[src/rtl/dct_block_sequencer_pkg.sv]
// Shared types and constants for the DA-DCT front-end sequencer.
package dct_seq_pkg;

  localparam int BLK_LEN  = 16;
  localparam int NCOEF    = 4;
  localparam int SAMPLE_W = 15;
  localparam int COEF_W   = 18;

  typedef enum logic [1:0] {IDLE, ERST, LOAD, WAIT} seq_state_t;

  typedef struct packed {
    logic [1:0]        idx;
    logic [COEF_W-1:0] data;
  } coef_entry_t;

endpackage

[src/rtl/dct_block_sequencer_if.sv]
// Sample stream, coefficient stream and engine connection of the sequencer.
// The sequencer takes the master view (it masters the coefficient stream and
// the engine); the surrounding logic takes the slave view.
interface dct_block_sequencer_if;
  import dct_seq_pkg::*;

  logic                s_valid;
  logic                s_ready;
  logic [SAMPLE_W-1:0] s_data;
  logic                m_valid;
  logic                m_ready;
  logic [COEF_W-1:0]   m_data;
  logic [1:0]          m_idx;
  logic                m_last;
  logic                eng_rst;
  logic [SAMPLE_W-1:0] eng_in;
  logic [COEF_W-1:0]   eng_out;
  logic                eng_done;

  modport master (
    input  s_valid, s_data, m_ready, eng_out, eng_done,
    output s_ready, m_valid, m_data, m_idx, m_last, eng_rst, eng_in
  );

  modport slave (
    output s_valid, s_data, m_ready, eng_out, eng_done,
    input  s_ready, m_valid, m_data, m_idx, m_last, eng_rst, eng_in
  );
endinterface

[src/rtl/dct_block_sequencer_fifo.sv]
// 4-deep synchronous FIFO holding {idx, data} coefficient entries.
module dct_coef_fifo
  import dct_seq_pkg::*;
(
  input  logic        clk,
  input  logic        rst,
  input  logic        push,
  input  logic        pop,
  input  coef_entry_t din,
  output coef_entry_t dout,
  output logic [2:0]  count
);
  coef_entry_t mem [4];
  logic [1:0]  wr_ptr;
  logic [1:0]  rd_ptr;
  logic        do_push;
  logic        do_pop;

  assign do_pop  = pop && (count != 3'd0);
  assign do_push = push && ((count != 3'd4) || do_pop);
  assign dout    = mem[rd_ptr];

  // pointer and occupancy tracking
  always_ff @(posedge clk) begin
    if (rst) begin
      wr_ptr <= '0;
      rd_ptr <= '0;
      count  <= '0;
    end else begin
      if (do_push) wr_ptr <= wr_ptr + 2'd1;
      if (do_pop)  rd_ptr <= rd_ptr + 2'd1;
      count <= count + {2'b00, do_push} - {2'b00, do_pop};
    end
  end

  // entry storage; contents need no reset because count gates validity
  always_ff @(posedge clk) begin
    if (do_push) mem[wr_ptr] <= din;
  end
endmodule

[src/rtl/dct_block_sequencer.sv]
// Front-end sequencer for the serial 16-point DA-DCT engine: ping-pong sample
// banks on the input, engine restart/load/collect FSM, coefficient FIFO out.
//
//   state | meaning
//   IDLE  | engine held in reset, waiting for a full bank and an empty FIFO
//   ERST  | one-cycle engine restart, sample counter cleared
//   LOAD  | stream 16 samples of the drain bank into the engine
//   WAIT  | collect 4 done pulses into the FIFO, abort on timeout
module dct_block_sequencer #(
  parameter int TIMEOUT = 1024
) (
  input  logic                  clk,
  input  logic                  rst,
  dct_block_sequencer_if.master bus,
  output logic                  err_timeout,
  output logic [15:0]           blk_count
);
  import dct_seq_pkg::*;

  localparam int TW = $clog2(TIMEOUT + 1);

  logic [SAMPLE_W-1:0] bank [2][BLK_LEN];
  logic [1:0]          full;
  logic                fill_bank;
  logic                drain_bank;
  logic [3:0]          wr_cnt;
  logic                s_accept;

  seq_state_t          state;
  seq_state_t          state_nx;
  logic [3:0]          cnt;
  logic [1:0]          coef_cnt;
  logic [TW-1:0]       timer;
  logic                push;
  logic                blk_done;
  logic                abort;
  logic                release_bank;

  coef_entry_t         fifo_din;
  coef_entry_t         fifo_head;
  logic [2:0]          fifo_cnt;
  logic                pop;

  assign bus.s_ready  = !full[fill_bank];
  assign s_accept     = bus.s_valid && bus.s_ready;
  assign release_bank = blk_done || abort;

  // sample bank writes
  always_ff @(posedge clk) begin
    if (s_accept) bank[fill_bank][wr_cnt] <= bus.s_data;
  end

  // bank full flags and fill/drain pointers; fill and drain never name the
  // same bank when both update, so set and clear can coexist
  always_ff @(posedge clk) begin
    if (rst) begin
      full       <= '0;
      fill_bank  <= 1'b0;
      drain_bank <= 1'b0;
      wr_cnt     <= '0;
    end else begin
      if (release_bank) begin
        full[drain_bank] <= 1'b0;
        drain_bank       <= !drain_bank;
      end
      if (s_accept) begin
        wr_cnt <= wr_cnt + 4'd1;
        if (wr_cnt == 4'(BLK_LEN - 1)) begin
          full[fill_bank] <= 1'b1;
          fill_bank       <= !fill_bank;
        end
      end
    end
  end

  // FSM state register
  always_ff @(posedge clk) begin
    if (rst) state <= IDLE;
    else     state <= state_nx;
  end

  // next state, engine drive and FIFO push decode
  always_comb begin
    state_nx    = state;
    bus.eng_rst = 1'b1;
    bus.eng_in  = '0;
    push        = 1'b0;
    blk_done    = 1'b0;
    abort       = 1'b0;
    case (state)
      IDLE: if (full[drain_bank] && fifo_cnt == 3'd0) state_nx = ERST;
      ERST: state_nx = LOAD;
      LOAD: begin
        bus.eng_rst = 1'b0;
        bus.eng_in  = bank[drain_bank][cnt];
        if (cnt == 4'(BLK_LEN - 1)) state_nx = WAIT;
      end
      WAIT: begin
        bus.eng_rst = 1'b0;
        push        = bus.eng_done;
        if (bus.eng_done && coef_cnt == 2'(NCOEF - 1)) begin
          blk_done = 1'b1;
          // restart directly only when the previous three coefficients have
          // already left, so just this block's last entry remains queued
          state_nx = (full[!drain_bank] && fifo_cnt == 3'd0) ? ERST : IDLE;
        end else if (timer == TW'(TIMEOUT - 1)) begin
          abort    = 1'b1;
          state_nx = IDLE;
        end
      end
      default: state_nx = IDLE;
    endcase
  end

  // sample, coefficient and timeout counters
  always_ff @(posedge clk) begin
    if (rst) begin
      cnt      <= '0;
      coef_cnt <= '0;
      timer    <= '0;
    end else begin
      case (state)
        ERST: cnt <= '0;
        LOAD: begin
          cnt <= cnt + 4'd1;
          if (cnt == 4'(BLK_LEN - 1)) begin
            coef_cnt <= '0;
            timer    <= '0;
          end
        end
        WAIT: begin
          timer <= timer + 1'b1;
          if (push) coef_cnt <= coef_cnt + 2'd1;
        end
        default: ;
      endcase
    end
  end

  // sticky abort flag and completed-block counter
  always_ff @(posedge clk) begin
    if (rst) begin
      err_timeout <= 1'b0;
      blk_count   <= '0;
    end else begin
      if (abort)    err_timeout <= 1'b1;
      if (blk_done) blk_count   <= blk_count + 16'd1;
    end
  end

  assign fifo_din = '{idx: coef_cnt, data: bus.eng_out};
  assign pop      = bus.m_valid && bus.m_ready;

  dct_coef_fifo u_fifo (
    .clk   (clk),
    .rst   (rst),
    .push  (push),
    .pop   (pop),
    .din   (fifo_din),
    .dout  (fifo_head),
    .count (fifo_cnt)
  );

  assign bus.m_valid = (fifo_cnt != 3'd0);
  assign bus.m_data  = bus.m_valid ? fifo_head.data : '0;
  assign bus.m_idx   = bus.m_valid ? fifo_head.idx : '0;
  assign bus.m_last  = bus.m_valid && (fifo_head.idx == 2'(NCOEF - 1));
endmodule

[src/flat_wrapper.sv]
// flat-port wrapper written by rule: the top's interface ports become plain ports
module dct_block_sequencer_flat import dct_seq_pkg::*;
#(
  parameter int TIMEOUT = 1024
)
  (clk, rst, err_timeout, blk_count, bus_s_valid, bus_s_data, bus_m_ready, bus_eng_out, bus_eng_done, bus_s_ready, bus_m_valid, bus_m_data, bus_m_idx, bus_m_last, bus_eng_rst, bus_eng_in);
  dct_block_sequencer_if bus_i ();
  input  logic clk;
  input  logic rst;
  output logic err_timeout;
  output logic [15:0] blk_count;
  input wire logic [$bits(bus_i.s_valid)-1:0] bus_s_valid;
  input wire logic [$bits(bus_i.s_data)-1:0] bus_s_data;
  input wire logic [$bits(bus_i.m_ready)-1:0] bus_m_ready;
  input wire logic [$bits(bus_i.eng_out)-1:0] bus_eng_out;
  input wire logic [$bits(bus_i.eng_done)-1:0] bus_eng_done;
  output wire logic [$bits(bus_i.s_ready)-1:0] bus_s_ready;
  output wire logic [$bits(bus_i.m_valid)-1:0] bus_m_valid;
  output wire logic [$bits(bus_i.m_data)-1:0] bus_m_data;
  output wire logic [$bits(bus_i.m_idx)-1:0] bus_m_idx;
  output wire logic [$bits(bus_i.m_last)-1:0] bus_m_last;
  output wire logic [$bits(bus_i.eng_rst)-1:0] bus_eng_rst;
  output wire logic [$bits(bus_i.eng_in)-1:0] bus_eng_in;
  assign bus_i.s_valid = bus_s_valid;
  assign bus_i.s_data = bus_s_data;
  assign bus_i.m_ready = bus_m_ready;
  assign bus_i.eng_out = bus_eng_out;
  assign bus_i.eng_done = bus_eng_done;
  assign bus_s_ready = bus_i.s_ready;
  assign bus_m_valid = bus_i.m_valid;
  assign bus_m_data = bus_i.m_data;
  assign bus_m_idx = bus_i.m_idx;
  assign bus_m_last = bus_i.m_last;
  assign bus_eng_rst = bus_i.eng_rst;
  assign bus_eng_in = bus_i.eng_in;
  dct_block_sequencer #(.TIMEOUT(TIMEOUT)) u_core (.clk(clk), .rst(rst), .bus(bus_i), .err_timeout(err_timeout), .blk_count(blk_count));
endmodule
[config.mk]
export PLATFORM = asap7
export DESIGN_NAME = dct_block_sequencer_flat
export DESIGN_NICKNAME = d
export VERILOG_FILES = /design/src/rtl/dct_block_sequencer_pkg.sv /design/src/rtl/dct_block_sequencer_if.sv /design/src/rtl/dct_block_sequencer_fifo.sv /design/src/rtl/dct_block_sequencer.sv /design/src/flat_wrapper.sv
export SDC_FILE = /design/constraint.sdc
export NUM_CORES = 1
export LEC_CHECK = 0
export ABC_AREA = 1
export BUFFER_PORTS_ARGS = -buffer_cell BUFx2_ASAP7_75t_R
export CAP_MARGIN = 30
export CORE_ASPECT_RATIO = 1.1
export CORE_MARGIN = 0.75
export CORE_UTILIZATION = 31
export CORNER = TC
export DETAILED_ROUTE_END_ITERATION = 6
export PLACE_DENSITY = 0.46
export SYNTH_ARGS = -nofsm -noshare
export SYNTH_HDL_FRONTEND = slang
export SYNTH_SLANG_ARGS = --single-unit
[constraint.sdc]
# times in ps, capacitances in fF
create_clock -name clk -period 490 [get_ports clk]
set_clock_uncertainty 10 [all_clocks]
set_input_delay 49 -clock clk [delete_from_list [all_inputs] [get_ports clk]]
set_output_delay 49 -clock clk [all_outputs]
set_load 1 [all_outputs]
==> impl_metrics.json, run 1 <==
{
  "combinationalPowerShare": 0.246,
  "via_count": 28600,
  "yosysWarnings": 1,
  "drive_above_1_share": 0.183,
  "m2_length_mm": 4.97,
  "syn_area_um2": 417,
  "ant_nets": 0,
  "wl_per_cell_um": 3.09,
  "grt_max_degree": 62,
  "p_clk_frac": 0.305,
  "p_sw_frac": 0.286,
  "cts_tree": "built",
  "r2r_setup_slack_ps": 90,
  "clock_sinks": 614,
  "slowest_delay_ps": 65,
  "syn-num-nets": 3262,
  "cp.depth": 10,
  "rr_worst_depth": 9,
  "grt-ovfl-total": 0,
  "endpoint": "bus_eng_in[6]",
  "power.internal_mw": 2.82,
  "synth_top_cells_by_area": "DFFHQNx1 (43%), AO21x1 (20%), NOR2x1 (12%)",
  "first_iter_violations": 449,
  "grt_usage": 0.0900,
  "final_common_cell": "AO21x1",
  "avgSynthCellArea_um2": 0.129,
  "synth_top_area_frac": 0.430,
  "die_area_um2": 1460,
  "crit_chain": "BUFx6f > INVx8 > BUFx6f > AO21x1 > AO21x1 > AO21x1 > NAND2x1 > NAND2x1 > AOI21x1 > BUFx3",
  "area_growth_pct": 7.85,
  "cp-start-kind": "flop",
  "ys_ff_latch": 614,
  "p_sw_mw": 1.13,
  "crit_arrival_ps": 424,
  "pre_cts_ws_ps": 68.9,
  "port-buffer-count": 93,
  "total_power_mw": 3.94,
  "power_leakage_nw": 430,
  "r2r_end": "u_core.u_fifo.mem[3][17]",
  "cap_violations": 0,
  "setup_ws_ps": 7.12,
  "routed_wl_mm": 11.3,
  "layout_common_cells": "AO21x1 (944), DFFHQNx1 (611), NOR2x1 (584)",
  "io_pins": 94,
  "drc": 0,
  "critPathKind": "flop to output pin",
  "slew_headroom": 0.181,
  "finalHoldViolCount": 0,
  "hold_class": "input pin to flop",
  "synth.distinct_cells": 36,
  "status": "complete, no violations",
  "viasPerCell": 7.84,
  "m4_length_um": 916,
  "initial_core_util": 0.311,
  "crit_start": "u_core.cnt[0]",
  "place_congestion": 0.554,
  "fin_util": 0.335,
  "grt_pass1_vias": 25600,
  "m3_length_mm": 5.24,
  "critPathBufInv": 4,
  "ys_seq_area_frac": 0.430,
  "cts-root-buf": "BUFx8",
  "die_x_um": 36.5,
  "cp_top_family": "buffers and inverters",
  "htreeDepth": 2,
  "power_per_cell_area_nw_per_um2": 8770,
  "synthArstFlopShare": 0,
  "layout_worst_path_cycle_share": 0.985,
  "finalNetCount": 3298,
  "cts.path.max_buffers": 3,
  "cp_max_fo": 21,
  "cts_made_buffers": 39,
  "row_count": 142,
  "yosys.area.top_type": "DFFHQNx1",
  "synth_ff_type": "DFFHQNx1",
  "cp_common_cell": "AO21x1",
  "clk_pin_slew_ps": 16,
  "finalCriticalPeriod_ps": 483,
  "rsz0062_at_grt": "true",
  "setup_viol": 0,
  "p_seq_frac": 0.448,
  "grt_first_pass_wirelength_mm": 16.0,
  "coreArea_um2": 1340,
  "dr.pass1.iters": 5,
  "finalMaxSlewViolations": 0,
  "max_slew.worst_pin.slew_ps": 262,
  "die_y_um": 40.0,
  "max_freq_mhz": 2070,
  "irDropWorstVdd_uv": 2760,
  "diodes": 0,
  "hpwl_mm": 6.49,
  "clock_latency_ps": 101,
  "cp_slowest_cell": "DFFHQNx2",
  "syn-instance-count": 3223,
  "endpoint_kind": "output pin",
  "crit_required_ps": 431,
  "timing.rr.start": "u_core.state[1]"
}
worst min-delay path by stage:
stage / startpoint / end / slack [ps] / cells after the start
floorplan: u_core.err_timeout / u_core.err_timeout / 42 / 1
global placement: u_core.err_timeout / u_core.err_timeout / 45 / 1
detailed placement: u_core.err_timeout / u_core.err_timeout / 45 / 1
CTS: bus_s_valid / u_core.wr_cnt[0] / 0.9 / 5
global route: bus_s_data[0] / u_core.bank[1][165] / 2 / 2
finish: bus_s_data[0] / u_core.bank[1][165] / 10 / 2
cell type report:
type	count	area, um^2
Sequential cell	614	179
Timing Repair inverter	1	0.102
Clock inverter	10	1.50
Fill cell	6097	890
Clock buffer	60	14.8
Timing Repair Buffer	283	29.1
Multi-Input combinational cell	2230	210
Inverter	90	4.36
Tap cell	356	10.4
registers in the layout, indices dropped and copies added, names as in the netlist, named ones only:
signal                flops
u_core.fill_bank          1
u_core.u_fifo.count       3
u_core.timer             11
u_core.u_fifo.mem        80
u_core.err_timeout        1
u_core.u_fifo.rd_ptr      2
u_core.drain_bank         1
u_core.full               2
u_core.coef_cnt           2
u_core.state              2
u_core.u_fifo.wr_ptr      2
u_core.wr_cnt             4
u_core.bank             480
u_core.cnt                4
u_core.blk_count         16
power groups by stage:
stage                     Combinational, mW  Clock [mW]  Sequential (mW)
after floorplan                       0.759           0             1.80
after global placement                0.922           0             1.81
after detailed placement              0.925           0             1.82
after CTS                             0.970        1.22             1.77
after global routing                   1.02        1.27             1.77
final                                 0.971        1.20             1.77
kinds of logic after synthesis:
logic type	after synthesis	share of synthesized area
adder cells (fa/ha/maj)	1	0.000490
buffers and inverters	379	0.0678
AO/OA/AOI/OAI	1359	0.310
AND/OR/NAND/NOR	863	0.189
flip-flops	614	0.430
XOR/XNOR	7	0.00269
what timing repair did:
item                       4_1_cts  5_1_grt
gates resized for setup         66       34
cloned                          12        6
pin swaps                       23       41
hold buffers                    77        0
setup endpoints to repair       16       15
setup buffers                   22        7
hold endpoints to repair        91        0
per-layer routing:
| metal | GRT usage | up-vias | part of all wire |
|---|---|---|---|
| M7 | 0 | - | 0 |
| M3 | 0.177 | 1379 | 0.47 |
| M2 | 0.231 | 16200 | 0.44 |
| M1 | - | 10900 | - |
| M5 | 0.00994 | 0 | 0.012 |
| M4 | 0.0200 | 93 | 0.081 |
| M6 | 0 | 0 | 0 |
Yosys cell counts, drive strengths merged, types with 22 or more instances:
cell / n
BUF: 289
AOI21: 151
OA21: 53
NAND2: 142
NOR2: 601
NOR3: 24
DFFHQN: 614
AND3: 45
AO21: 1054
OAI21: 84
AND2: 22
INV: 90
stage by stage:
step / hold slack (ps) / instances / area [um^2] / TNS [ps]
2_1_floorplan: 41.9 / 3223 / 417 / 0
3_3_place_gp: 44.6 / 3450 / 417 / 0
3_5_place_dp: 44.9 / 3450 / 417 / 0
4_1_cts: 0.877 / 3631 / 447 / -0.542
5_1_grt: 2.07 / 3644 / 449 / -78.5
6_report: 10.5 / 3644 / 449 / 0
No activity file was read; power rests on OpenSTA's default activity.
==> run 2: changes to the inputs <==
--- a/config.mk
+++ b/config.mk
@@ -14,6 +14,7 @@
 export CORNER = TC
 export DETAILED_ROUTE_END_ITERATION = 6
 export PLACE_DENSITY = 0.46
+export SETUP_SLACK_MARGIN = 2.0
 export SYNTH_ARGS = -nofsm -noshare
 export SYNTH_HDL_FRONTEND = slang
 export SYNTH_SLANG_ARGS = --single-unit
==> constraint.sdc (replaced) <==
# times in ps, capacitances in fF
create_clock -name clk -period 480 [get_ports clk]
set_clock_uncertainty 10 [all_clocks]
set_input_delay 48 -clock clk [delete_from_list [all_inputs] [get_ports clk]]
set_output_delay 48 -clock clk [all_outputs]
set_load 1 [all_outputs]
==> run 2 against run 1 <==
Combinational power hardly changed. Die area did not move. Non-clock buffer count shrank 7. Final cell count is 0.30% lower. Via count about the same. Sequential share of layout area up 0.27 points. Power rose by 0.38%. Sequential power is essentially flat.
==> impl_metrics.json, run 2 (same netlist as run 1, synthesis figures left out) <==
{
  "status": "complete, no violations",
  "regMostFlops": "u_core.bank",
  "grt_usage": 0.0868,
  "setup_ws_ps": 13.7,
  "fin_util": 0.333,
  "busiest_layer": "M2",
  "largest_reg_flops": 480,
  "finalNetCount": 3290,
  "viasPerCell": 7.87,
  "grt_max_degree": 52,
  "first_iter_violations": 604,
  "cts.path.max_buffers": 3,
  "grt_pass1_vias": 25400,
  "wl_per_cell_um": 3.01,
  "place_congestion": 0.549,
  "drc": 0,
  "via_count": 28600,
  "power_per_cell_area_nw_per_um2": 8870,
  "die_y_um": 40.0,
  "ant_nets": 0,
  "biggestRegsByFlops": "u_core.bank (480), u_core.u_fifo.mem (80), u_core.blk_count (16)",
  "diodes": 0,
  "clock_sinks": 614,
  "layout_common_cells": "AO21x1 (949), DFFHQNx1 (611), NOR2x1 (584)",
  "coreArea_um2": 1340,
  "rsz0062_at_grt": "true",
  "htreeDepth": 2,
  "cp-start-kind": "flop",
  "drive_above_1_share": 0.178,
  "irDropWorstVdd_uv": 3220,
  "final_common_cell": "AO21x1",
  "cts_made_buffers": 37,
  "clock_latency_ps": 99,
  "r2r_setup_slack_ps": 78,
  "port-buffer-count": 93,
  "cp_max_fo": 14,
  "multiInputGateArea_um2": 210,
  "dr.pass1.iters": 3,
  "grt-ovfl-total": 0,
  "grt_first_pass_wirelength_mm": 15.6,
  "max_slew.worst_pin.slew_ps": 256,
  "hold_class": "input pin to flop",
  "initial_core_util": 0.311,
  "use_m4": 0.0157,
  "n_fill_cell": 6059,
  "die_area_um2": 1460,
  "endpoint_kind": "output pin",
  "final_cells": 3633,
  "finalMaxSlewViolations": 0,
  "max_freq_mhz": 2140,
  "critPathKind": "flop to output pin",
  "layout_worst_path_cycle_share": 0.972,
  "hpwl_mm": 6.51,
  "power_leakage_nw": 425,
  "totalNegativeSetupSlack_ps": 0,
  "cts_tree": "built",
  "finalHoldViolCount": 0,
  "die_x_um": 36.5,
  "dp.cells": 3452,
  "cts-root-buf": "BUFx8",
  "total_power_mw": 3.96,
  "row_count": 142,
  "area_growth_pct": 7.13,
  "clk_pin_slew_ps": 16,
  "crit_arrival_ps": 408,
  "grt_use_m3": 0.175,
  "cap_violations": 0,
  "setup_viol": 0,
  "io_pins": 94,
  "regArea_um2": 179,
  "pre_cts_ws_ps": 74.9,
  "finalCriticalPeriod_ps": 466,
  "routed_wl_mm": 10.9,
  "crit_required_ps": 422,
  "gr-usage-m2": 0.220,
  "slew_headroom": 0.199
}
-- run 2: what timing repair did --
item,4_1_cts,5_1_grt
hold buffers,77,0
setup buffers,12,10
endpoints found under the hold margin,91,0
gates cloned,6,11
setup endpoints to repair,15,15
gates resized for setup,77,56
pin swaps,23,50
-- run 2: stage by stage --
| step | instance area [um^2] | hold WS, ps |
|---|---|---|
| global placement | 417 | 44.5 |
| global route | 446 | 5.40 |
| CTS | 442 | 2.36 |
| detailed placement | 417 | 45.5 |
| finish | 446 | 12.5 |
| floorplan | 417 | 41.9 |
-- run 2: final cells by class --
cell class | instances | area share
Inverter | 90 | 0.00977
Timing Repair inverter | 2 | 0.000392
Tap cell | 356 | 0.0233
Sequential cell | 614 | 0.401
Timing Repair Buffer | 276 | 0.0614
Clock inverter | 7 | 0.00219
Multi-Input combinational cell | 2230 | 0.470
Clock buffer | 58 | 0.0319
-- run 2: final timing paths --
check | start | endpoint | depth (start not counted)
worst max-delay path | flop | bus_eng_in[6] | 10
worst min-delay path | bus_s_data[5] | u_core.bank[1][230] | 2
worst max register to register | u_core.fill_bank | u_core.bank[1][127] | 8
worst min register to register | u_core.err_timeout | u_core.err_timeout | 1
-- run 2: layer usage --
| metal | wire length [um] | vias to the layer above |
|---|---|---|
| M6 | 0 | 0 |
| M1 | - | 10900 |
| M2 | 4770 | 16200 |
| M3 | 5230 | 1407 |
| M7 | 0 | - |
| M4 | 820 | 79 |
| M5 | 120 | 0 |
-- run 2: power by group --
| part | leakage (nW) | internal, mW | switching [mW] | total, mW |
|---|---|---|---|---|
| registers | 133 | 1.72 | 0.0871 | 1.80 |
| logic | 269 | 0.498 | 0.473 | 0.971 |
| clock network | 22.7 | 0.621 | 0.561 | 1.18 |
-- run 2: critical path, cell delays in order (launching register included) --
cell,delay [ps]
DFFHQNx3,75
BUFx12f,29
BUFx12f,23
BUFx16f,23
AO21x1,25
AO21x1,24
AO21x1,23
AOI21x1,13
NAND2x1,15
AOI21x1,23
BUFx3,25
